$ cat src/rtl/frame_display_sequencer.sv
// Validates frames captured by serial_decode, latches accepted payloads into a shadow
// register and cycles room/set/state bytes out to the BCD converter.
module frame_display_sequencer #(
  parameter logic [31:0] PREAMBLE_VALUE = 32'hAAAA_AAAA,
  parameter logic [31:0] CONSTANT_VALUE = 32'h0000_0000,
  parameter logic [7:0]  TAIL_VALUE     = 8'h00,
  parameter logic [23:0] DWELL_CYCLES   = 24'd10_000_000,
  parameter logic [31:0] STALE_CYCLES   = 32'd0
) (
  input  logic        clk,
  input  logic        rst_n,
  input  logic        frame_full,
  input  logic [31:0] preamble,
  input  logic [31:0] constant,
  input  logic [7:0]  tail_1,
  input  logic [7:0]  tail_2,
  input  logic [7:0]  tail_3,
  input  logic [15:0] room_temp,
  input  logic [15:0] set_temp,
  input  logic [7:0]  state,
  output logic        decoder_clear,
  output logic        bcd_start,
  output logic [7:0]  bcd_value,
  input  logic        bcd_busy,
  output logic [1:0]  field_select,
  output logic        frame_valid,
  output logic [7:0]  frame_count,
  output logic [7:0]  error_count
);

  typedef enum logic [1:0] {CAP_WAIT, CAP_CLEAR, CAP_HOLD} cap_state_t;
  typedef enum logic [1:0] {D_IDLE, D_LOAD, D_DWELL} disp_state_t;

  function automatic logic frame_matches(input logic [31:0] pre, input logic [31:0] cst,
                                         input logic [7:0] t1, input logic [7:0] t2,
                                         input logic [7:0] t3);
    return (pre == PREAMBLE_VALUE) && (cst == CONSTANT_VALUE) &&
           (t1 == TAIL_VALUE) && (t2 == TAIL_VALUE) && (t3 == TAIL_VALUE);
  endfunction

  function automatic logic [7:0] sat_inc(input logic [7:0] v);
    return (v == 8'hFF) ? v : v + 8'd1;
  endfunction

  function automatic logic [1:0] next_field(input logic [1:0] f);
    logic [1:0] n;
    case (f)
      2'd0:    n = 2'd1;
      2'd1:    n = 2'd2;
      default: n = 2'd0;
    endcase
    return n;
  endfunction

  cap_state_t  cap_state_r;
  disp_state_t disp_state_r;

  logic        in_full_r;
  logic        in_match_r;
  logic [7:0]  in_room_r;
  logic [7:0]  in_set_r;
  logic [7:0]  in_state_r;
  logic [7:0]  shadow_room_r;
  logic [7:0]  shadow_set_r;
  logic [7:0]  shadow_state_r;
  logic [31:0] stale_cnt_r;
  logic [23:0] dwell_cnt_r;

  logic        accept_s;
  logic        stale_hit_s;
  logic        frame_valid_nxt_s;
  logic [7:0]  field_byte_s;
  logic        unused_hi_s;

  // Only the low bytes of the temperatures are ever displayed.
  assign unused_hi_s = ^{room_temp[15:8], set_temp[15:8]};

  // Acceptance, stale expiry and the next value of frame_valid
  always_comb begin
    accept_s    = 1'b0;
    stale_hit_s = 1'b0;
    if ((cap_state_r == CAP_WAIT) && in_full_r && in_match_r) begin
      accept_s = 1'b1;
    end else begin
      accept_s = 1'b0;
    end
    if (frame_valid && (STALE_CYCLES != 32'd0) && (stale_cnt_r == STALE_CYCLES - 32'd1)) begin
      stale_hit_s = 1'b1;
    end else begin
      stale_hit_s = 1'b0;
    end
    if (accept_s) begin
      frame_valid_nxt_s = 1'b1;
    end else if (stale_hit_s) begin
      frame_valid_nxt_s = 1'b0;
    end else begin
      frame_valid_nxt_s = frame_valid;
    end
  end

  // Shadow byte addressed by the current display field
  always_comb begin
    case (field_select)
      2'd0:    field_byte_s = shadow_room_r;
      2'd1:    field_byte_s = shadow_set_r;
      2'd2:    field_byte_s = shadow_state_r;
      default: field_byte_s = 8'h00;
    endcase
  end

  // Input sampling stage: the frame is judged from one coherent snapshot
  always_ff @(posedge clk or negedge rst_n) begin
    if (!rst_n) begin
      in_full_r  <= 1'b0;
      in_match_r <= 1'b0;
      in_room_r  <= 8'h00;
      in_set_r   <= 8'h00;
      in_state_r <= 8'h00;
    end else begin
      in_full_r  <= frame_full;
      in_match_r <= frame_matches(preamble, constant, tail_1, tail_2, tail_3);
      in_room_r  <= room_temp[7:0];
      in_set_r   <= set_temp[7:0];
      in_state_r <= state;
    end
  end

  // Capture FSM: one evaluation per frame, then clear the decoder and wait for full to drop
  always_ff @(posedge clk or negedge rst_n) begin
    if (!rst_n) begin
      cap_state_r    <= CAP_WAIT;
      decoder_clear  <= 1'b0;
      shadow_room_r  <= 8'h00;
      shadow_set_r   <= 8'h00;
      shadow_state_r <= 8'h00;
      frame_count    <= 8'h00;
      error_count    <= 8'h00;
    end else begin
      decoder_clear <= 1'b0;
      case (cap_state_r)
        CAP_WAIT: begin
          if (in_full_r) begin
            if (in_match_r) begin
              shadow_room_r  <= in_room_r;
              shadow_set_r   <= in_set_r;
              shadow_state_r <= in_state_r;
              frame_count    <= sat_inc(frame_count);
            end else begin
              error_count <= sat_inc(error_count);
            end
            decoder_clear <= 1'b1;
            cap_state_r   <= CAP_CLEAR;
          end
        end
        CAP_CLEAR: cap_state_r <= CAP_HOLD;
        CAP_HOLD: begin
          if (!in_full_r) begin
            cap_state_r <= CAP_WAIT;
          end
        end
        default: cap_state_r <= CAP_WAIT;
      endcase
    end
  end

  // Frame liveness: acceptance reloads the stale timer and wins over expiry
  always_ff @(posedge clk or negedge rst_n) begin
    if (!rst_n) begin
      frame_valid <= 1'b0;
      stale_cnt_r <= 32'd0;
    end else begin
      frame_valid <= frame_valid_nxt_s;
      if (accept_s || stale_hit_s || !frame_valid || (STALE_CYCLES == 32'd0)) begin
        stale_cnt_r <= 32'd0;
      end else begin
        stale_cnt_r <= stale_cnt_r + 32'd1;
      end
    end
  end

  // Display FSM; follows the next frame_valid so the first request leaves one cycle after acceptance
  always_ff @(posedge clk or negedge rst_n) begin
    if (!rst_n) begin
      disp_state_r <= D_IDLE;
      dwell_cnt_r  <= 24'd0;
      field_select <= 2'd0;
      bcd_start    <= 1'b0;
      bcd_value    <= 8'h00;
    end else begin
      bcd_start <= 1'b0;
      case (disp_state_r)
        D_IDLE: begin
          field_select <= 2'd0;
          if (frame_valid_nxt_s) begin
            disp_state_r <= D_LOAD;
          end
        end
        D_LOAD: begin
          if (!frame_valid_nxt_s) begin
            disp_state_r <= D_IDLE;
            field_select <= 2'd0;
          end else if (!bcd_busy) begin
            bcd_start    <= 1'b1;
            bcd_value    <= field_byte_s;
            dwell_cnt_r  <= DWELL_CYCLES - 24'd1;
            disp_state_r <= D_DWELL;
          end
        end
        D_DWELL: begin
          if (!frame_valid_nxt_s) begin
            disp_state_r <= D_IDLE;
            field_select <= 2'd0;
          end else if (dwell_cnt_r == 24'd0) begin
            field_select <= next_field(field_select);
            disp_state_r <= D_LOAD;
          end else begin
            dwell_cnt_r <= dwell_cnt_r - 24'd1;
          end
        end
        default: begin
          disp_state_r <= D_IDLE;
          field_select <= 2'd0;
        end
      endcase
    end
  end

endmodule

$ cat config.mk
export PLATFORM = ihp-sg13g2
export DESIGN_NAME = frame_display_sequencer
export DESIGN_NICKNAME = d
export VERILOG_FILES = /design/src/rtl/frame_display_sequencer.sv
export SDC_FILE = /design/constraint.sdc
export NUM_CORES = 1
export LEC_CHECK = 0
export ABC_AREA = 1
export BUFFER_PORTS_ARGS = -buffer_cell sg13g2_buf_2
export CAP_MARGIN = 20
export CORE_UTILIZATION = 48
export CTS_BUF_LIST = sg13g2_buf_8
export CTS_CLUSTER_DIAMETER = 150
export DETAILED_ROUTE_END_ITERATION = 10
export PLACE_DENSITY_LB_ADDON = 0.2
export SYNTH_ARGS = -nofsm -noshare
export SYNTH_HDL_FRONTEND = slang
export SYNTH_SLANG_ARGS = --single-unit
$ cat constraint.sdc
create_clock -name clk -period 2.23 [get_ports clk]
set_input_delay 0.3345 -clock clk [delete_from_list [all_inputs] [get_ports clk]]
set_output_delay 0.3345 -clock clk [all_outputs]
set_load 0.03 [all_outputs]
# After elaboration in Yosys (flattened, before gate mapping)
# Index checks and enable logic that the tools add are counted.
word_totals:
  reg_bits: 107
  in_bits: 132
  output_inout_bits: 29
  elab_cells: 94
classes:
  add_sub_neg: 3
  eq_ne: 19
  muxes: 27
  bitwise: 4
  reduce_logical: 23
op_table:
  columns: ["cell", "count"]
  rows:
  - ["2-to-1 mux 24 bit", 4]
  - ["one-hot mux 24 bit (2 select lines)", 1]
  - ["== test 32 bit, second input constant", 1]
  - ["zero test 32 bit", 1]
  - ["zero test 24 bit", 1]
  - ["zero test 8 bit", 3]
  - ["one-hot mux 8 bit (3 select lines)", 1]
  - ["subtractor 24 x 1 -> 24 bit, second input constant", 1]
  - ["2-to-1 mux 2 bit", 10]
  - ["adder 8 x 1 -> 8 bit, second input constant", 2]
  - ["== test 8 bit, second input constant", 2]
  - ["!= test 2 bit, second input constant", 8]
  - ["one-hot mux 2 bit (3 select lines)", 2]
  - ["AND reduction 3 bit", 3]
  - ["one-hot mux 2 bit (2 select lines)", 2]
  - ["AND reduction 4 bit", 2]
  - ["2-to-1 mux 1 bit", 7]
  - ["== test 2 x 1 -> 1 bit, second input constant", 3]
  - ["== test 2 bit, second input constant", 3]
  - ["logical AND 1 bit", 6]
  - ["zero test 2 bit", 3]
  - ["!= test 3 bit, second input constant", 2]
  - ["AND reduction 5 bit", 1]
  - ["inverter 1 bit", 4]
  - ["other kinds (2)", 3]

# Logic depth before layout (Yosys ltp)
# Gate-level depths: netlist of run 1.
depth:
  depth_word: 7
  depth_mapped: 15
  mapped_depth_nobuf: 14

# Worst setup path after synthesis of run 1
# No wires, ideal clock.
synth_timing:
  kind: "reg2reg"
  startpoint: "register dwell_cnt_r[0]"
  endpoint: "register dwell_cnt_r[10]"
  setup_time_ns: 0.119
  t_arrival_ns: 1.974
  t_required_ns: 2.111
  path_slack_ns: 0.136
  path_stages_with_launch: 16
  n_path_buf: 1
  period_less_slack_ns: 2.094
  cell_sequence: "dfrbpq_1 -> nor2_2 -> nand4_1 -> nor3_2 -> nand4_1 -> nor3_2 -> nand3_1 -> nor3_2 -> nand3_1 -> nor3_2 -> nand3_1 -> nand2_2 -> nand2_2 -> buf_4 -> nand2_1 -> nand2_1"
synth_between:
  elab_chain_cells: 4
  elab_cells_between_ends: 7
  classes_between: "1 x add/sub; 1 x eq/ne; 3 x mux; 2 x reduce/logical"
synth_rtl:
  columns: ["element", "line", "rtl"]
  rows:
  - ["start, declared", "67", "logic [23:0] dwell_cnt_r;"]
  - ["start signal, assigned", "205", "dwell_cnt_r <= DWELL_CYCLES - 24'd1;"]
  - ["start signal, assigned", "217", "dwell_cnt_r <= dwell_cnt_r - 24'd1;"]
  - ["subtractor 24 x 1 -> 24 bit", "217", null]
  - ["2-to-1 mux 24 bit", "213", "end else if (dwell_cnt_r == 24'd0) begin"]
  - ["2-to-1 mux 24 bit", "210", "if (!frame_valid_nxt_s) begin"]
  - ["one-hot mux 24 bit (2 select lines)", "191", "case (disp_state_r)"]
# Several ways; a longest one is shown, not always the timed one. The select of a mux whose other input is x is not followed.
# A chain may end at the register's enable or synchronous reset.

# Final worst setup path of run 1
layout_timing:
  startpoint: "register dwell_cnt_r[0]"
  endpoint: "register dwell_cnt_r[13]"
# Same word-level chain as after synthesis.

==> reports/summary.log, run 1 <==
INFO  clocking       path_clk_slew=0.03ns
INFO  die            design.core.area=17030um2
INFO  timing         worst_pin_slew=0.4065ns
INFO  worst_setup_path r2r_cells=15
INFO  die            number_of_placement_rows=34
INFO  die            floorplan.initialDensity=49.79%
INFO  drt            drt_pass1_iterations=4
INFO  worst_setup_path reg2reg_slack=0.15ns
INFO  worst_setup_path cp.arrival=2.20ns
INFO  timing         slew_viol_final=0
INFO  timing         totalNegativeSetupSlack=0ns
INFO  clocking       tritoncts=built
INFO  clocking       max-clock-path-buffers=2
INFO  layout         antenna_cells=0
INFO  logic_synthesis synth-xor-area-share=1.884%
INFO  power          peakVddDrop=4795uV
INFO  logic_synthesis synth_top_cell_by_area=dfrbpq_1
INFO  clocking       cts_htree_levels=4
INFO  logic_synthesis ys_seq_elements=107
INFO  layout         final_layout_size_suffix_gt1_share=28.14%
INFO  worst_setup_path cp-start-kind=flop
INFO  worst_setup_path critical_path_class=flop to flop
INFO  die            tap_cells=0
INFO  worst_setup_path setup.worst_path.end_class=flop
INFO  clocking       clkLatencyLatePin=0.23ns
INFO  logic_synthesis synth_cells=456
INFO  logic_synthesis synthSimpleGateAreaFrac=22.73%
INFO  die            die-area=28190um2
INFO  logic_synthesis synth.distinct_cells=26
INFO  logic_synthesis syn_avg_cell_area=18.59um2
INFO  die            ioPinCount=161
INFO  timing         max_clock_freq=480.0MHz
INFO  layout         nets=790
INFO  logic_synthesis synthesis.area=8477um2
INFO  clocking       clk_root_buffer_cell=buf_8
INFO  logic_synthesis cell_types_with_the_largest_area_share_after_synthesis=dfrbpq_1 (62%), nand2_1 (7.7%), mux2_1 (5.1%), nand3_1 (4.3%), a21oi_1 (2.8%)
INFO  min_path       worstHoldPathType=primary input to flop
INFO  drt            via_count=3795
INFO  timing         number_of_max_fanout_violations_in_the_final_report=1
INFO  timing         fin_skew=0.006177ns
INFO  run            drv.max_cap_violation_count=0
INFO  timing         setup_viol=0
INFO  logic_synthesis synth_comb_area_leader=simple AND/OR/NAND/NOR gates
INFO  drt            total_length_of_routed_wires=16700um
INFO  global_routing largest_net_degree_at_the_start_of_global_routing=17
INFO  drt            wl_per_cell=25.26um
INFO  timing         final_hold_vio_count=0
INFO  logic_synthesis mappedNetlistNets=588
INFO  logic_synthesis yosysWarnings=1
INFO  die            chipWidth=167.9um
INFO  global_routing antenna_violations_before_repair=0
INFO  power          total_power=4.050mW
INFO  timing         slew_headroom=83.79%
INFO  run_status     failed_checks=max-fanout violations
INFO  layout         area_growth=24.49%
INFO  placement      dp_hpwl=13380um
INFO  timing         timing.final.crit_period=2.083ns
INFO  drt            ant_nets=0
INFO  placement      buffer_ports.inserted=144
INFO  min_path       worst_hold_path.num_cells=1
INFO  worst_setup_path cp_max_fo=8
INFO  global_routing grt_pass1_vias=3958
INFO  timing         fin_crit_sh=93.41%
INFO  power          power.density_cell_area=383.8nW/um2
INFO  global_routing first_pass_grt_wire_length=25760um
INFO  global_routing gr-usage-all-layers=8.018%
INFO  clocking       clkSinkCount=107
INFO  drt            drc=0
INFO  logic_synthesis synth_seq_area_share=61.84%
INFO  logic_synthesis synth_compound_gate_area_share=4.730%
INFO  logic_synthesis muxShareOfSynthArea=5.137%
INFO  global_routing overflow=0
INFO  drt            drtIter0Drc=154
INFO  power          p_leak=467.8nW
INFO  run_status     run_status=finished, violations left
INFO  placement      finalWeightedCongestion=0.6521
INFO  worst_setup_path critical_path_required=2.35ns
INFO  timing         setup_repair_after_global_routing_missed_its_margin=true
INFO  die            die_h=167.9um
INFO  clocking       cts_buffers=17
INFO  drt            avgViaCountPerCell=5.741
INFO  logic_synthesis post-synth-top-area-fraction=61.84%
-- layout make-up --
| type | count | area, um2 |
|---|---|---|
| Multi-Input combinational cell | 299 | 2930 |
| Timing Repair Buffer | 195 | 1735 |
| Fill cell | 873 | 6474 |
| Clock buffer | 17 | 401.0 |
| Sequential cell | 107 | 5251 |
| Clock inverter | 5 | 27.22 |
| Inverter | 38 | 208.7 |
-- cell families after synthesis --
logic type | Yosys count
AOI/OAI and AO/OA | 39
buffers and inverters | 50
muxes | 24
DFF | 107
xor gates and xnor gates | 11
and+or+nand+nor | 225
-- cells in the final DEF, fill, tap and decap left out --
cell type / Yosys / final
nand3_1: 40 / 40
buf_2: 2 / 150
and3_1: 3 / 3
inv_2: 0 / 1
nand4_1: 12 / 12
nor4_1: 19 / 19
a221oi_1: 8 / 8
nor3_1: 4 / 4
mux2_1: 24 / 24
nand3b_1: 1 / 1
nor3_2: 4 / 4
buf_1: 8 / 41
a21o_1: 1 / 1
nor2_2: 1 / 1
buf_4: 2 / 2
dfrbpq_1: 107 / 102
nand2_1: 90 / 88
nor2_1: 31 / 31
a21oi_1: 26 / 26
nand2_2: 2 / 4
and2_1: 8 / 8
xor2_1: 4 / 4
buf_8: 0 / 19
nand2b_1: 4 / 4
dfrbpq_2: 0 / 5
inv_1: 38 / 42
xnor2_1: 7 / 7
nor2b_1: 6 / 6
o21ai_1: 4 / 4
-- per-layer routing --
layer / wire length [um] / vias to the layer above / track usage (%)
Metal1: - / 2044 / -
Metal2: 9187 / 1693 / 20.16
Metal3: 7252 / 58 / 12.74
Metal4: 256 / 0 / 0
Metal5: 0 / - / 0
-- metrics by stage --
stage / cells / area [um2] / utilization [%] / hold WS, ns / setup slack [ns]
6_report: 661 / 10550 / 61.98 / 0.1879 / 0.1469
3_3_place_gp: 633 / 10040 / 58.98 / 0.2776 / 0.1912
5_1_grt: 661 / 10550 / 61.98 / 0.1507 / -0.03930
4_1_cts: 655 / 10470 / 61.50 / 0.1722 / 0.1462
3_5_place_dp: 633 / 10040 / 58.98 / 0.2846 / 0.1625
2_1_floorplan: 456 / 8477 / - / 0.2713 / 0.1363
-- where the power goes --
group / internal (mW) / switching, mW
Clock: 0.563 / 0.452
Combinational: 0.128 / 0.161
Sequential: 2.70 / 0.0426
-- flip-flops by register name, summed over array words and instances, names as in the netlist --
signal / flops
cap_state_r: 2
in_set_r: 8
bcd_value: 8
disp_state_r: 2
shadow_set_r: 8
dwell_cnt_r: 24
error_count: 8
field_select: 2
bcd_start: 1
frame_valid: 1
shadow_room_r: 8
shadow_state_r: 8
frame_count: 8
in_full_r: 1
in_state_r: 8
in_match_r: 1
in_room_r: 8
decoder_clear: 1
-- worst paths after layout --
path / to / startpoint
worst max register to register: dwell_cnt_r[13]$_DFFE_PN0P_ / dwell_cnt_r[0]$_DFFE_PN0P_
max in group asynchronous: frame_count[0]$_DFFE_PN0P_ / rst_n
worst max-delay path: dwell_cnt_r[13]$_DFFE_PN0P_ / dwell_cnt_r[0]$_DFFE_PN0P_
worst min register to register: error_count[4]$_DFFE_PN0P_ / error_count[4]$_DFFE_PN0P_
min in group asynchronous: in_set_r[6]$_DFF_PN0_ / rst_n
worst min-delay path: in_state_r[6]$_DFF_PN0_ / state[6]
-- synth_stat cells, drive strengths merged --
cell,count
nand2,92
a21oi,26
a21o,1
nand2b,4
nand3,40
o21ai,4
mux2,24
nand3b,1
nor2,32
a221oi,8
dfrbpq,107
and3,3
nand4,12
xnor2,7
nor4,19
inv,38
nor2b,6
buf,12
xor2,4
nor3,8
and2,8
-- critical path: stages, from the launching register on --
cell and delay (ns):
dfrbpq_2 0.19, nor2_2 0.06, nand4_1 0.14, nor3_2 0.15
nand4_1 0.21, nor3_2 0.14, nand3_1 0.14, nor3_2 0.10
nand3_1 0.15, nor3_2 0.12, nand3_1 0.14, nand2_2 0.09
nand2_2 0.11, buf_4 0.13, nand2_1 0.04, nand2_1 0.05
-- what timing repair did --
item,4_1_cts,5_1_grt
setup buffers,0,6
gates resized for setup,0,12
hold buffers,0,0
setup endpoints to repair,0,26
No activity file was read; power rests on OpenSTA's default activity.
==> run 2: changes to the inputs <==
- CORE_ASPECT_RATIO: default -> 1.25
==> run 2 against run 1 <==
Net effect: the flow still finishes with violations (max-fanout violations); maximum frequency shrank 1.4%; first-iteration DRC count grew 62%; hold slack gained 0.0018 ns; sequential cell count is the same; clock skew shrank 0.0012 ns; sequential share of layout area shrank 0.71 points; cell count grew 1.8%; sequential power is essentially flat; critical path depth grew 7; non-clock buffer count grew 12; core utilization grew 0.84 points; routed wire length grew 1.8%; largest power group unchanged.
==> reports/summary.log, run 2 (synthesis results as in run 1) <==
INFO  worst_setup_path slowest_stage=dfrbpq_2 [was nand4_1]
INFO  power          p_leak=470.9nW [was 467.8 nW]
INFO  layout         fin_cells=673 [was 661]
INFO  min_path       worstHoldPathType=primary input to flop [unchanged]
INFO  min_path       hold_path_end=in_set_r[4]$_DFF_PN0_ [was in_state_r[6]$_DFF_PN0_]
INFO  power          power.density_cell_area=376.6nW/um2 [was 383.8 nW/um2]
INFO  timing         setup_viol=0 [unchanged]
INFO  layout         area_growth=26.20% [was 24.49%]
INFO  timing         number_of_max_fanout_violations_in_the_final_report=1 [unchanged]
INFO  worst_setup_path cp.arrival=2.23ns [was 2.20 ns]
INFO  clocking       cts_buffers=17 [unchanged]
INFO  placement      place_inst=632 [was 633]
INFO  layout         regMostFlops=dwell_cnt_r [unchanged]
INFO  power          power.share.clock=24.7% [was 25.1%]
INFO  die            ioPinCount=161 [unchanged]
INFO  drt            ant_nets=0 [unchanged]
INFO  die            die_h=183.6um [was 167.9 um]
INFO  worst_setup_path crit_top_cell=buf_1 [was nor3_2]
INFO  worst_setup_path worstReg2RegStart=dwell_cnt_r[1]$_DFFE_PN0P_ [was dwell_cnt_r[0]$_DFFE_PN0P_]
INFO  global_routing overflow=0 [unchanged]
INFO  worst_setup_path critical_path.reg2reg.endpoint=dwell_cnt_r[12]$_DFFE_PN0P_ [was dwell_cnt_r[13]$_DFFE_PN0P_]
INFO  layout         number_of_flip_flops_in_the_largest_register=24 [unchanged]
INFO  die            design.core.area=17030um2 [about the same]
INFO  clocking       tritoncts=built [unchanged]
INFO  clocking       ctsHoldBuffers=0 [unchanged]
INFO  layout         final_common_cell=buf_2 [unchanged]
INFO  global_routing antenna_violations_before_repair=0 [unchanged]
INFO  timing         max_clock_freq=473.3MHz [was 480.0 MHz]
INFO  run_status     failed_checks=max-fanout violations [unchanged]
INFO  min_path       holdCritStartpoint=set_temp[4] [was state[6]]
INFO  placement      post_dp_cell_area=10050um2 [was 10040 um2]
INFO  power          intPower=3.394mW [about the same]
INFO  clocking       clkSinkCount=107 [unchanged]
INFO  worst_setup_path r2r_cells=22 [was 15]
INFO  worst_setup_path cp-start-kind=flop [unchanged]
INFO  placement      finalWeightedCongestion=0.6349 [was 0.6521]
INFO  drt            drc=0 [unchanged]
INFO  power          swShare=15.76% [was 16.19%]
INFO  worst_setup_path setup.worst_path.end_class=flop [unchanged]
INFO  die            tap_cells=0 [unchanged]
INFO  layout         nets=802 [was 790]
INFO  power          total_power=4.029mW [was 4.050 mW]
INFO  run_status     run_status=finished, violations left [unchanged]
INFO  layout         antenna_cells=0 [unchanged]
INFO  global_routing first_pass_grt_wire_length=26020um [was 25760 um]
INFO  drt            avgViaCountPerCell=5.753 [was 5.741]
INFO  layout         final_layout_size_suffix_gt1_share=27.34% [was 28.14%]
INFO  timing         fin_crit_sh=94.75% [was 93.41%]
INFO  worst_setup_path critical_path_class=flop to flop [unchanged]
INFO  worst_setup_path crit_family=simple AND/OR/NAND/NOR gates [unchanged]
INFO  die            floorplan.initialDensity=49.78% [was 49.79%]
INFO  worst_setup_path crit_path_max_incr_delay=0.20ns [was 0.21 ns]
INFO  worst_setup_path critical_path_required=2.34ns [was 2.35 ns]
INFO  drt            drt_pass1_iterations=4 [unchanged]
INFO  power          peakVddDrop=4652uV [was 4795 uV]
INFO  layout         finalInstanceArea=10700um2 [was 10550 um2]
INFO  global_routing gr-usage-all-layers=8.164% [was 8.018%]
INFO  timing         slew_viol_final=0 [unchanged]
INFO  clocking       cts_htree_levels=4 [unchanged]
INFO  drt            drtIter0Drc=250 [was 154]
INFO  drt            total_length_of_routed_wires=17000um [was 16700 um]
INFO  worst_setup_path worstPathCellList=nor2_2 -> nand4_1 -> nor3_2 -> nand4_1 -> nor3_2 -> buf_1 -> buf_1 -> buf_1 -> buf_1 -> buf_1 -> buf_1 -> buf_1 -> buf_1 -> buf_1 -> buf_1 -> buf_1 -> buf_1 -> inv_2 -> nand2_1 -> nand3_1 -> nand2_1 -> nand2_1 [was nor2_2 -> nand4_1 -> nor3_2 -> nand4_1 -> nor3_2 -> nand3_1 -> nor3_2 -> nand3_1 -> nor3_2 -> nand3_1 -> nand2_2 -> nand2_2 -> buf_4 -> nand2_1 -> nand2_1]
INFO  drt            via_count=3872 [was 3795]
INFO  die            number_of_placement_rows=38 [was 34]
INFO  timing         fin_skew=0.004943ns [was 0.006177 ns]
INFO  clocking       path_clk_slew=0.03ns [about the same]
INFO  timing         timing.final.crit_period=2.113ns [was 2.083 ns]
INFO  timing         slew_headroom=84.42% [was 83.79%]
INFO  min_path       worst_hold_path.num_cells=1 [unchanged]
INFO  power          p_sw=0.6349mW [was 0.6557 mW]
INFO  global_routing largest_net_degree_at_the_start_of_global_routing=17 [unchanged]
INFO  timing         totalNegativeSetupSlack=0ns [unchanged]
INFO  timing         setup_repair_after_global_routing_missed_its_margin=true [unchanged]
INFO  drt            wl_per_cell=25.26um [about the same]
INFO  die            die-area=28240um2 [was 28190 um2]
INFO  layout         mostFrequentLayoutCells=buf_2 (149), dfrbpq_1 (104), nand2_1 (90), buf_1 (52), inv_1 (42) [was buf_2 (150), dfrbpq_1 (102), nand2_1 (88), inv_1 (42), buf_1 (41)]
INFO  timing         final_hold_vio_count=0 [unchanged]
INFO  placement      dp_hpwl=13350um [was 13380 um]
INFO  worst_setup_path timing.critical_path.buf_inv=13 [was 1]
INFO  clocking       clk_root_buffer_cell=buf_8 [unchanged]
INFO  power          comb_power_share=7.2% [was 7.1%]
INFO  clocking       clkLatencyLatePin=0.23ns [about the same]
INFO  worst_setup_path path_depth=22 [was 15]
INFO  power          seq_power_share=68.2% [was 67.8%]
INFO  worst_setup_path reg2reg_slack=0.12ns [was 0.15 ns]
INFO  clocking       max-clock-path-buffers=2 [unchanged]
INFO  worst_setup_path cp_max_fo=3 [was 8]
INFO  run            drv.max_cap_violation_count=0 [unchanged]
INFO  timing         worst_pin_slew=0.3907ns [was 0.4065 ns]
INFO  placement      buffer_ports.inserted=144 [unchanged]
INFO  global_routing grt_pass1_vias=3984 [was 3958]
INFO  timing         timing.hold.ws=0.1896ns [was 0.1879 ns]
INFO  die            chipWidth=153.9um [was 167.9 um]
-- run 2: cell types whose count changed in the layout (fill, tap and decap cells not counted), moves of 2 or more --
cell,change
buf_1,+11
nand2_2,-2
dfrbpq_2,-2
nand2_1,+2
buf_16,+2
dfrbpq_1,+2
-- run 2: power groups by stage --
stage | Clock, mW | Sequential (mW) | Combinational, mW
finish | 0.995 | 2.75 | 0.288
global route | 1.09 | 2.75 | 0.314
CTS | 1.02 | 2.75 | 0.294
detailed placement | 0 | 2.77 | 0.292
global placement | 0 | 2.77 | 0.287
floorplan | 0 | 2.82 | 0.0693
-- run 2: layer usage --
metal	wire [um]	part of all wire [%]	up-vias	track usage [%]
Metal2	8540	50	1718	20.04
Metal5	0	0	-	0
Metal1	-	-	2066	-
Metal4	508	3.0	0	0
Metal3	7953	47	88	13.37
-- run 2: final cells by class --
cell class              count  area [um2]
multi-input cells         299        2927
fillers                   812        6332
clock buffers              17       401.0
flip-flops and latches    107        5247
inverters                  38       208.7
clock inverters             5       27.22
repair buffers            207        1887
-- run 2: worst register-to-register path, stage delays in order (launching register included) --
cell	delay, ns
dfrbpq_2	0.20
nor2_2	0.07
nand4_1	0.14
nor3_2	0.16
nand4_1	0.19
nor3_2	0.16
buf_1	0.10
buf_1	0.07
buf_1	0.07
buf_1	0.06
buf_1	0.07
buf_1	0.07
buf_1	0.07
buf_1	0.06
buf_1	0.07
buf_1	0.07
buf_1	0.06
buf_1	0.07
inv_2	0.03
nand2_1	0.03
nand3_1	0.08
nand2_1	0.06
nand2_1	0.05
-- run 2: how the worst max path moves through the flow --
stage                                     from                     endpoint  slack, ns
floorplan           dwell_cnt_r[0]$_DFFE_PN0P_  dwell_cnt_r[10]$_DFFE_PN0P_       0.14
global placement    dwell_cnt_r[0]$_DFFE_PN0P_  field_select[0]$_DFFE_PN0P_       0.18
detailed placement  dwell_cnt_r[0]$_DFFE_PN0P_  field_select[0]$_DFFE_PN0P_       0.14
CTS                 dwell_cnt_r[0]$_DFFE_PN0P_  field_select[0]$_DFFE_PN0P_       0.13
global route        dwell_cnt_r[0]$_DFFE_PN0P_  dwell_cnt_r[12]$_DFFE_PN0P_      -0.07
finish              dwell_cnt_r[1]$_DFFE_PN0P_  dwell_cnt_r[12]$_DFFE_PN0P_       0.12
-- run 2: metrics by stage --
stage | setup WS (ns) | util (%)
final | 0.1170 | 62.82
after global routing | -0.06835 | 62.82
after CTS | 0.1306 | 61.54
after detailed placement | 0.1447 | 59.02
after global placement | 0.1778 | 59.02
after floorplan | 0.1363 | -
-- run 2: what timing repair did --
item / CTS / global route
setup buffers: 0 / 20
resized for setup: 0 / 15
endpoints found under the setup margin: 0 / 27
==> run 3: changes to the inputs <==
- CELL_PAD_IN_SITES_DETAIL_PLACEMENT: default -> 1
- CELL_PAD_IN_SITES_GLOBAL_PLACEMENT: default -> 1
- CORE_UTILIZATION: 48 -> 38
==> run 3 against run 2 <==
Net effect: critical path type unchanged; first-iteration DRC count fell by 35%; cell count fell by 1.0%; clock-buffer cell count did not move; global-route usage fell by 0.76 points; the flow still finishes with violations (max-fanout violations); via count fell by 1.2%.
==> reports/summary.log, run 3 (synthesis results as in run 1) <==
INFO  timing         max_clock_freq=492.2MHz [was 473.3 MHz]
INFO  power          p_leak=684.7nW [was 470.9 nW]
INFO  worst_setup_path r2r_cells=15 [was 22]
INFO  placement      dp_hpwl=14630um [was 13350 um]
INFO  clocking       clkLatencyLatePin=0.23ns [about the same]
INFO  drt            drc=0 [unchanged]
INFO  drt            via_count=3824 [was 3872]
INFO  clocking       path_clk_slew=0.04ns [was 0.03 ns]
INFO  run_status     run_status=finished, violations left [unchanged]
INFO  drt            drtIter0Drc=162 [was 250]
INFO  worst_setup_path critical_path_required=2.35ns [was 2.34 ns]
INFO  die            number_of_placement_rows=43 [was 38]
INFO  die            design.core.area=21610um2 [was 17030 um2]
INFO  worst_setup_path worstPathCellList=nor2_2 -> nand4_1 -> nor3_2 -> nand4_1 -> nor3_2 -> nand3_1 -> nor3_2 -> nand3_1 -> nor3_2 -> nand3_1 -> nand2_2 -> nand2_2 -> buf_1 -> nand2_1 -> nand2_1 [was nor2_2 -> nand4_1 -> nor3_2 -> nand4_1 -> nor3_2 -> buf_1 -> buf_1 -> buf_1 -> buf_1 -> buf_1 -> buf_1 -> buf_1 -> buf_1 -> buf_1 -> buf_1 -> buf_1 -> buf_1 -> inv_2 -> nand2_1 -> nand3_1 -> nand2_1 -> nand2_1]
INFO  timing         timing.final.crit_period=2.032ns [was 2.113 ns]
INFO  timing         fin_skew=0.005825ns [was 0.004943 ns]
INFO  layout         area_growth=24.49% [was 26.20%]
INFO  placement      buffer_ports.inserted=144 [unchanged]
INFO  global_routing grt_pass1_vias=4215 [was 3984]
INFO  drt            wl_per_cell=27.48um [was 25.26 um]
INFO  clocking       tritoncts=built [unchanged]
INFO  worst_setup_path crit_path_max_incr_delay=0.19ns [was 0.20 ns]
INFO  worst_setup_path endpoint=dwell_cnt_r[15]$_DFFE_PN0P_ [was dwell_cnt_r[12]$_DFFE_PN0P_]
INFO  layout         regMostFlops=dwell_cnt_r [unchanged]
INFO  layout         final_common_cell=buf_2 [unchanged]
INFO  worst_setup_path setup.worst_path.end_class=flop [unchanged]
INFO  worst_setup_path slowest_stage=dfrbpq_2 [unchanged]
INFO  layout         antenna_cells=0 [unchanged]
INFO  worst_setup_path worstReg2RegStart=dwell_cnt_r[0]$_DFFE_PN0P_ [was dwell_cnt_r[1]$_DFFE_PN0P_]
INFO  worst_setup_path cp_max_fo=6 [was 3]
INFO  die            ioPinCount=161 [unchanged]
INFO  layout         nets=795 [was 802]
INFO  timing         slew_headroom=82.25% [was 84.42%]
INFO  run            drv.max_cap_violation_count=0 [unchanged]
INFO  clocking       cts_buffers=17 [unchanged]
INFO  timing         number_of_max_fanout_violations_in_the_final_report=1 [unchanged]
INFO  global_routing first_pass_grt_wire_length=28650um [was 26020 um]
INFO  timing         final_hold_vio_count=0 [unchanged]
INFO  die            tap_cells=0 [unchanged]
INFO  layout         mostFrequentLayoutCells=buf_2 (146), dfrbpq_1 (104), nand2_1 (90), buf_1 (51), inv_1 (43) [was buf_2 (149), dfrbpq_1 (104), nand2_1 (90), buf_1 (52), inv_1 (42)]
INFO  clocking       clkSinkCount=107 [unchanged]
INFO  power          power.density_cell_area=383.4nW/um2 [was 376.6 nW/um2]
INFO  global_routing antenna_violations_before_repair=0 [unchanged]
INFO  worst_setup_path cp.arrival=2.15ns [was 2.23 ns]
INFO  timing         fin_crit_sh=91.10% [was 94.75%]
INFO  worst_setup_path reg2reg_slack=0.20ns [was 0.12 ns]
INFO  layout         number_of_flip_flops_in_the_largest_register=24 [unchanged]
INFO  global_routing gr-usage-all-layers=7.406% [was 8.164%]
INFO  worst_setup_path critical_path.reg2reg.endpoint=dwell_cnt_r[15]$_DFFE_PN0P_ [was dwell_cnt_r[12]$_DFFE_PN0P_]
INFO  worst_setup_path crit_top_cell=nor3_2 [was buf_1]
INFO  global_routing largest_net_degree_at_the_start_of_global_routing=17 [unchanged]
INFO  die            floorplan.initialDensity=39.22% [was 49.78%]
INFO  placement      finalWeightedCongestion=0.6396 [was 0.6349]
INFO  die            die-area=34050um2 [was 28240 um2]
INFO  timing         setup_viol=0 [unchanged]
INFO  worst_setup_path cp-startpoint=dwell_cnt_r[0]$_DFFE_PN0P_ [was dwell_cnt_r[1]$_DFFE_PN0P_]
INFO  timing         worst_pin_slew=0.4450ns [was 0.3907 ns]
INFO  drt            drt_pass1_iterations=4 [unchanged]
INFO  layout         final_layout_size_suffix_gt1_share=26.43% [was 27.34%]
INFO  drt            avgViaCountPerCell=5.742 [was 5.753]
INFO  clocking       clk_root_buffer_cell=buf_8 [unchanged]
INFO  timing         timing.final.ws_setup=0.1985ns [was 0.1170 ns]
INFO  clocking       cts_htree_levels=4 [unchanged]
INFO  run_status     failed_checks=max-fanout violations [unchanged]
INFO  die            chipWidth=168.6um [was 153.9 um]
INFO  die            die_h=202.0um [was 183.6 um]
INFO  global_routing overflow=0 [unchanged]
INFO  timing         setup_repair_after_global_routing_missed_its_margin=true [unchanged]
INFO  clocking       max-clock-path-buffers=2 [unchanged]
INFO  min_path       worstHoldPathType=primary input to flop [unchanged]
INFO  placement      place_worst_setup_slack=0.1591ns [was 0.1447 ns]
INFO  drt            total_length_of_routed_wires=18300um [was 17000 um]
INFO  power          peakVddDrop=4365uV [was 4652 uV]
INFO  worst_setup_path cp-start-kind=flop [unchanged]
INFO  timing         slew_viol_final=0 [unchanged]
INFO  drt            ant_nets=0 [unchanged]
INFO  worst_setup_path critical_path_class=flop to flop [unchanged]
INFO  power          total_power=4.046mW [was 4.029 mW]
## run 3: metrics by stage
stage	hold slack, ns	cell area [um2]	instances	setup TNS (ns)	util, %
floorplan	0.2713	8477	456	0	-
global route	0.1473	10550	666	-0.3290	48.83
finish	0.1852	10550	666	0	48.83
detailed placement	0.2859	10070	639	0	46.61
global placement	0.2806	10070	639	0	46.61
CTS	0.1687	10500	661	0	48.59
## run 3: layout make-up
cell class              instances  area, um2
multi-input cells             299       2923
inverters                      38      206.8
repair buffers                200       1747
clock inverters                 5      27.22
fillers                      1478      11060
clock buffers                  17      401.0
flip-flops and latches        107       5247
## run 3: worst min-delay path by stage
| stage | depth (start not counted) | endpoint | startpoint | slack (ns) |
|---|---|---|---|---|
| 3_5_place_dp | 1 | frame_count[2]$_DFFE_PN0P_ | frame_count[2]$_DFFE_PN0P_ | 0.29 |
| 4_1_cts | 1 | in_state_r[2]$_DFF_PN0_ | state[2] | 0.17 |
| 5_1_grt | 1 | in_state_r[2]$_DFF_PN0_ | state[2] | 0.15 |
| 2_1_floorplan | 1 | cap_state_r[0]$_DFFE_PN0P_ | cap_state_r[1]$_DFFE_PN0P_ | 0.27 |
| 3_3_place_gp | 1 | frame_count[2]$_DFFE_PN0P_ | frame_count[2]$_DFFE_PN0P_ | 0.28 |
| 6_report | 1 | in_state_r[2]$_DFF_PN0_ | state[2] | 0.19 |
## run 3: worst max-delay path: cells and delay by family, from the launching register on
family	cells	cell delay [ns]
and+or+nand+nor	14	1.60
DFF	1	0.19
buffers and inverters	1	0.12
## run 3: metal layers
layer | wire [um] | vias up | global-route usage (%) | share of wire (%)
Metal4 | 206 | 0 | 0.02617 | 1.1
Metal5 | 0 | - | 0 | 0
Metal1 | - | 2060 | - | -
Metal2 | 10040 | 1721 | 19.12 | 55
Metal3 | 8062 | 43 | 11.28 | 44
## run 3: repair_timing
action / 4_1_cts / 5_1_grt
setup endpoints to repair: 0 / 25
hold buffers: 0 / 0
resized for setup: 0 / 4
setup buffers: 0 / 5
## run 3: power by group
part	internal, mW	switching (mW)	total [mW]
Combinational	0.128	0.163	0.292
Sequential	2.70	0.0417	2.74
Clock	0.562	0.446	1.01
